[src/rtl/fpdiv.sv]
// Goldschmidt divider datapath: one 28x28 multiplier feeding registers RA, RB and RC, all steered by external selects and enables.
// Define FPDIV_IA_ROM_EN to take the initial approximation from a 64-entry reciprocal table instead of the constant 2/3.
module fpdiv (
   input  logic [27:0] d,
   input  logic [27:0] x,
   input  logic [1:0]  sel_muxa,
   input  logic [1:0]  sel_muxb,
   input  logic        enA,
   input  logic        enB,
   input  logic        enC,
   input  logic        clk,
   input  logic        reset,
   output logic [27:0] q,
   output logic [27:0] dk
);

   typedef enum logic [1:0] {
      A_RC = 2'b00,
      A_RA = 2'b01,
      A_IA = 2'b10,
      A_RB = 2'b11
   } sel_a_e;

   typedef enum logic [1:0] {
      B_D  = 2'b00,
      B_X  = 2'b01,
      B_RB = 2'b10,
      B_RA = 2'b11
   } sel_b_e;

   logic [27:0] ra_q, ra_d;
   logic [27:0] rb_q, rb_d;
   logic [27:0] rc_q, rc_d;
   logic [27:0] ia;
   logic [27:0] mux_a, mux_b;
   logic [55:0] prod;
   logic [27:0] p;
   logic        unused_prod_bits;

`ifdef FPDIV_IA_ROM_EN
   // round(16384 / (64 + i + 0.5)) rewritten in integers as floor((65536 + n) / 2n), n = 129 + 2i.
   function automatic logic [7:0] ia_entry(input int i);
      int n;
      n = 129 + 2 * i;
      return 8'((65536 + n) / (2 * n));
   endfunction

   logic [7:0] ia_rom [64];

   for (genvar g = 0; g < 64; g++) begin : g_ia_rom
      assign ia_rom[g] = ia_entry(g);
   end

   assign ia = {1'b0, ia_rom[d[26:21]], 19'b0};
`else
   assign ia = 28'h5555555;
`endif

   always_comb begin
      // NOTE: every always_comb output gets a default first so no path can infer a latch.
      mux_a = rc_q;
      mux_b = d;
      unique case (sel_a_e'(sel_muxa))
         A_RC: mux_a = rc_q;
         A_RA: mux_a = ra_q;
         A_IA: mux_a = ia;
         A_RB: mux_a = rb_q;
         default: mux_a = rc_q;
      endcase
      unique case (sel_b_e'(sel_muxb))
         B_D:  mux_b = d;
         B_X:  mux_b = x;
         B_RB: mux_b = rb_q;
         B_RA: mux_b = ra_q;
         default: mux_b = d;
      endcase
   end

   // Q1.27 * Q1.27 = Q2.54; keep bits [54:27], truncating and dropping the top integer bit.
   assign prod             = 56'(mux_a) * 56'(mux_b);
   assign p                = prod[54:27];
   assign unused_prod_bits = ^{prod[55], prod[26:0]};

   always_comb begin
      ra_d = ra_q;
      rb_d = rb_q;
      rc_d = rc_q;
      if (enA) ra_d = p;
      if (enB) rb_d = p;
      if (enC) rc_d = (~p) + 28'd1;
   end

   // NOTE: sequential state uses non-blocking assignments so all three registers see the same pre-edge product.
   always_ff @(posedge clk) begin
      if (reset) begin
         ra_q <= '0;
         rb_q <= '0;
         rc_q <= '0;
      end else begin
         ra_q <= ra_d;
         rb_q <= rb_d;
         rc_q <= rc_d;
      end
   end

   assign q  = rb_q;
   assign dk = ra_q;

endmodule

[config.mk]
export PLATFORM = asap7
export DESIGN_NAME = fpdiv
export DESIGN_NICKNAME = d
export VERILOG_FILES = /design/src/rtl/fpdiv.sv
export SDC_FILE = /design/constraint.sdc
export NUM_CORES = 2
export LEC_CHECK = 0
export BUFFER_PORTS_ARGS = -buffer_cell BUFx3_ASAP7_75t_R
export CORE_UTILIZATION = 35
export CORNER = WC
export CTS_CLUSTER_DIAMETER = 40
export CTS_CLUSTER_SIZE = 24
export DETAILED_ROUTE_END_ITERATION = 16
export SLEW_MARGIN = 20
export SYNTH_ARGS = -nofsm -noshare
export SYNTH_HDL_FRONTEND = slang
export SYNTH_SLANG_ARGS = --single-unit
export TNS_END_PERCENT = 30
[constraint.sdc]
# times in ps, capacitances in fF
create_clock -name clk -period 2950 [get_ports clk]
set_clock_uncertainty 15 [all_clocks]
set_input_delay 442.5 -clock clk [delete_from_list [all_inputs] [get_ports clk]]
set_output_delay 442.5 -clock clk [all_outputs]
set_load 1 [all_outputs]
-- Yosys cells after proc, flatten, opt, wreduce, memory -nomap -nowiden
Cells that the tools add are included.
Widths: inputs -> output; s select.
- latch bits: 0
- bits in registers: 84
- output and inout bits: 56
- memories kept: 0
- memory bits (read-only): 0
- input bits: 65
- memory bits (writable): 0
- logic and storage cells: 16
- bitwise operators: 1
- multiply operators: 1
- reduce and logical (&&, ||, !) cells: 2
- divide/modulo/power cells: 0
- muxes and demuxes: 2
- add/subtract/negate cells: 1
- magnitude comparators: 0
- equality and inequality tests: 6
- shifts and indexed selects: 0
- operator list (operator ; count):
    $pmux 28 s4 ; 2
    $mul 28x28->55 ; 1
    $add 28x1->28 const B ; 1
    $not 28->28 ; 1
    $eq 2x2->1 const B ; 4
    $eq 2x1->1 const B ; 2
    $logic_not 2->1 ; 2

-- Longest topological paths before layout
- depth in word-level cells: 5
- depth in mapped cells: 43
- mapped depth without buffers: 36

-- Worst setup path before layout
Ideal clock, no wire load.
- path kind: input to register
- start: input port sel_muxb[1]
- end: register rc_q[21]
- slack: 507.1 ps
- library setup time: 29.4 ps
- cell stages on the path: 40
- data arrival time: 2398.5 ps
- cells stage by stage: BUFx6f BUFx3 BUFx3 BUFx2 BUFx2 BUFx2 NAND2x1 AO21x1 AND2x2 BUFx2 NAND2x1 FAx1 FAx1 INVx1 FAx1 INVx1 FAx1 INVx1 [4 not listed] FAx1 XNOR2x2 AND2x2 AND4x1 AOI211x1 MAJx2 MAJx2 OA21x2 AND2x2 AO21x1 AO31x2 OA21x2 OA21x2 XNOR2x1 AND5x1 AND5x2 AND5x1 AO221x2
- longest elaborated chain between the ends: 5
- ends and longest elaborated chain (element ; line ; RTL):
    start: declaration ; 7 ; input logic [1:0] sel_muxb,
    $eq 2x2->1 (tied with other cells) ; 70 ; unique case (sel_b_e'(sel_muxb))
    $pmux 28 s4 (*) ; 70 ;
    $mul 28x28->55 (*) ; 80 ; assign prod = 56'(mux_a) * 56'(mux_b);
    $not 28->28 (*) ; 90 ; if (enC) rc_d = (~p) + 28'd1;
    $add 28x1->28 (*) ; 90 ;
    end signal: assignment ; 102 ; rc_q <= rc_d;
    end: declaration ; 33 ; logic [27:0] rc_q, rc_d;
Mark *: on every way between the ends. The rest lies on a longest branch, timed or not.
A chain may end at the register's enable or synchronous reset.

-- Worst setup path in the final report
- start: input port sel_muxb[1]
- end: register rc_q[26]
Same word-level chain as after synthesis.

==> reports/qor_table.md <==
| Metric | Value |
| --- | --- |
| Clock root buffer master | BUFx8_ASAP7_75t_R |
| Area of the mapped netlist | 456 sq um |
| Final setup fails | 0 |
| Latest clock arrival within the worst-skew pair | 83 ps |
| Number of levels the H-tree was split into | 3 |
| Die boundary width | 38.1 um |
| DRT Wirelength | 13.6 mm |
| Antenna Diode Count | 0 |
| Die outline area | 1450 sq um |
| Required time reported for the critical path endpoint | 3007 ps |
| Layout net count | 4944 |
| Average wire length per cell after detail routing | 2.99 um |
| Worst path arrival time | 2703 ps |
| Clock transition at the registers of the reported paths | 27 ps |
| Aggregate negative setup slack | 0 ps |
| FP Rows | 133 |
| Number of pins exceeding their max-slew limit in the final report | 0 |
| Post-CTS setup buffers | 0 |
| Standard cell with the maximum stage delay on the critical path | NAND2x1_ASAP7_75t_R |
| Part of the cycle the worst path needs | 0.897 |
| Highest routed layer | M7 |
| Time the worst path needs with I/O delays and setup | 2646 ps |
| Transition at the pin with the smallest max-transition slack | 264 ps |
| Syn_nets | 5038 |
| Routed M4 length | 1.94 mm |
| Share of the core filled with cells | 0.357 |
| Final Wtd Congestion | 0.649 |
| Area growth from synthesis to layout | 1.45% |
| Global Route Usage Sum | 0.113 |
| Post-CTS Hold Buffers | 0 |
| Starting density of the core | 0.352 |
| Final Hold Vio Count | 0 |
| Highest net fanout along the worst path | 50 |
| Via count of the first global-routing pass | 32200 |
| CTS resizes | 0 |
| Top-level port count | 121 |
| Cts bufs inserted | 9 |
| Detailed router's first-iteration violation count | 823 |
| Distinct cell type count after synthesis | 46 |
| First-pass GRT wire length | 20.0 mm |
| Residual overflow from global routing | 0 |
| Predominant post-synthesis flop cell | DFFHQNx1_ASAP7_75t_R |
| Async SR Flop Fraction | 0 |
| RSZ-0062 raised after global routing | false |
| Routed length on M2 | 4.43 mm |
| M3 routed wirelength | 6.78 mm |
| Capturing element type of the critical path | register |
| Maximum operating frequency | 0.378 GHz |
| Vias | 35000 |
| Via-per-instance ratio | 7.67 |
| Category of the most critical setup path | in2reg |
| Gate Count Post-Synth | 4314 |
| Classification of the worst-slack hold path | reg2reg |
| Sequential fraction of the synthesis area | 0.0537 |
| Share of post-route cells with drive strength above 1 | 0.284 |
| Largest incremental delay on the critical path | 155 ps |
| Area inside the core boundary | 1290 sq um |
| Count of synthesis-stage warnings from yosys | 1 |
| Average instance area after synthesis | 0.106 sq um |
| HPWL reported at the end of detailed placement | 11.3 mm |
| Cell mode on critical path | FAx1_ASAP7_75t_R |
| Hold WS | 82.1 ps |
| Clock tree buffer depth | 2 |
| Drt first pass iters | 4 |
| Outcome | complete, no violations |
| Number of design rule violations left after detail routing | 0 |
| Number of flip-flops and latches in the synthesized netlist | 84 |
| Height of the chip | 38.1 um |
| Count of clock tree sinks | 84 |
| Worst slew margin relative to its limit | 0.175 |
| Number of nets with antenna violations after detailed routing | 0 |
| Number of input and output port buffers inserted | 120 |
| Critical Path Source Type | input port |
| Pin count of the biggest net entering global routing | 51 |
| CTS tree | done |
| Max capacitance violation total | 0 |
==> cell usage after synthesis (all sizes together), types with 11 or more instances <==
cell,number,area share
AND4,26,0.0059
INV,1078,0.10
AO31,12,0.0061
AO22,18,0.0052
AO221,12,0.0039
AOI21,18,0.0046
FA,659,0.30
OR3,81,0.016
AOI211,14,0.0054
XNOR2,137,0.048
OA21,53,0.012
NOR2,257,0.049
AND2,237,0.046
XOR2,94,0.033
OA211,117,0.030
MAJ,57,0.016
OAI21,29,0.0074
OR4,13,0.0029
AND5,11,0.0036
AO21,110,0.021
DFFHQN,84,0.054
OA31,12,0.0058
NAND2,372,0.071
OR2,224,0.043
BUF,308,0.051
AND3,251,0.048
==> placed cells by master, fill, tap and decap left out, types with 84 or more instances in the layout <==
cell type / count
DFFHQNx1_ASAP7_75t_R: 84
AND3x1_ASAP7_75t_R: 250
OA211x2_ASAP7_75t_R: 117
INVx1_ASAP7_75t_R: 1074
NOR2x1_ASAP7_75t_R: 256
FAx1_ASAP7_75t_R: 659
BUFx3_ASAP7_75t_R: 122
AND2x2_ASAP7_75t_R: 236
OR2x2_ASAP7_75t_R: 224
AO21x1_ASAP7_75t_R: 96
NAND2x1_ASAP7_75t_R: 372
XOR2x2_ASAP7_75t_R: 94
XNOR2x2_ASAP7_75t_R: 132
==> flip-flops by register name (all words and copies together) (netlist names) <==
| signal | cells |
|---|---|
| dk | 28 |
| rc_q | 28 |
| q | 28 |
==> logic make-up (layout without fill, tap and decap cells) <==
kind of cell | count (synthesis) | in the layout | synth area share
AO/OA/AOI/OAI | 410 | 410 | 0.108
XOR/XNOR | 231 | 231 | 0.0814
adder cells (fa/ha/maj) | 716 | 716 | 0.312
buffers and inverters | 1386 | 1297 | 0.155
flip-flops | 84 | 84 | 0.0537
AND/OR/NAND/NOR | 1487 | 1487 | 0.291
==> layer usage <==
metal,global-route usage,up-vias
M7,0,-
M6,0.000894,4
M5,0.0221,14
M4,0.0349,336
M3,0.235,2984
M2,0.259,20400
M1,-,11200
==> final cells by class <==
cell class	instances	area, sq um
Inverter	1078	47.2
Timing Repair Buffer	203	17.0
Fill cell	6527	831
Clock buffer	11	2.13
Tap cell	333	9.71
Sequential cell	84	24.5
Clock inverter	5	0.816
Multi-Input combinational cell	2844	361
==> final timing paths <==
kind                         startpoint  slack (ps)  cells after the start                    end
hold reg to reg   rc_q[17]$_SDFFE_PP0P_          82                      2  rc_q[17]$_SDFFE_PP0P_
setup reg to reg     q[14]$_SDFFE_PP0P_         758                     30  rc_q[26]$_SDFFE_PP0P_
setup / recovery            sel_muxb[1]         304                     31  rc_q[26]$_SDFFE_PP0P_
hold / removal    rc_q[17]$_SDFFE_PP0P_          82                      2  rc_q[17]$_SDFFE_PP0P_
==> per-stage QoR <==
step                      setup slack, ps  cells  area, sq um
after floorplan                       507   4314          456
after global placement                293   4528          458
after detailed placement              280   4536          459
after CTS                             358   4552          462
after global routing                  261   4558          462
final                                 304   4558          462
==> worst max-delay path, delay by kind of cell <==
kind	cells	cell delay [ps]
AOI/OAI and AO/OA	7	283
xor gates and xnor gates	3	185
adders and majority gates	7	673
buffers and inverters	3	215
and+or+nand+nor	11	864
Power is left out: the tool's default activity adds up to more than one toggle a clock period on the data nets, which glitch-free logic cannot reach.
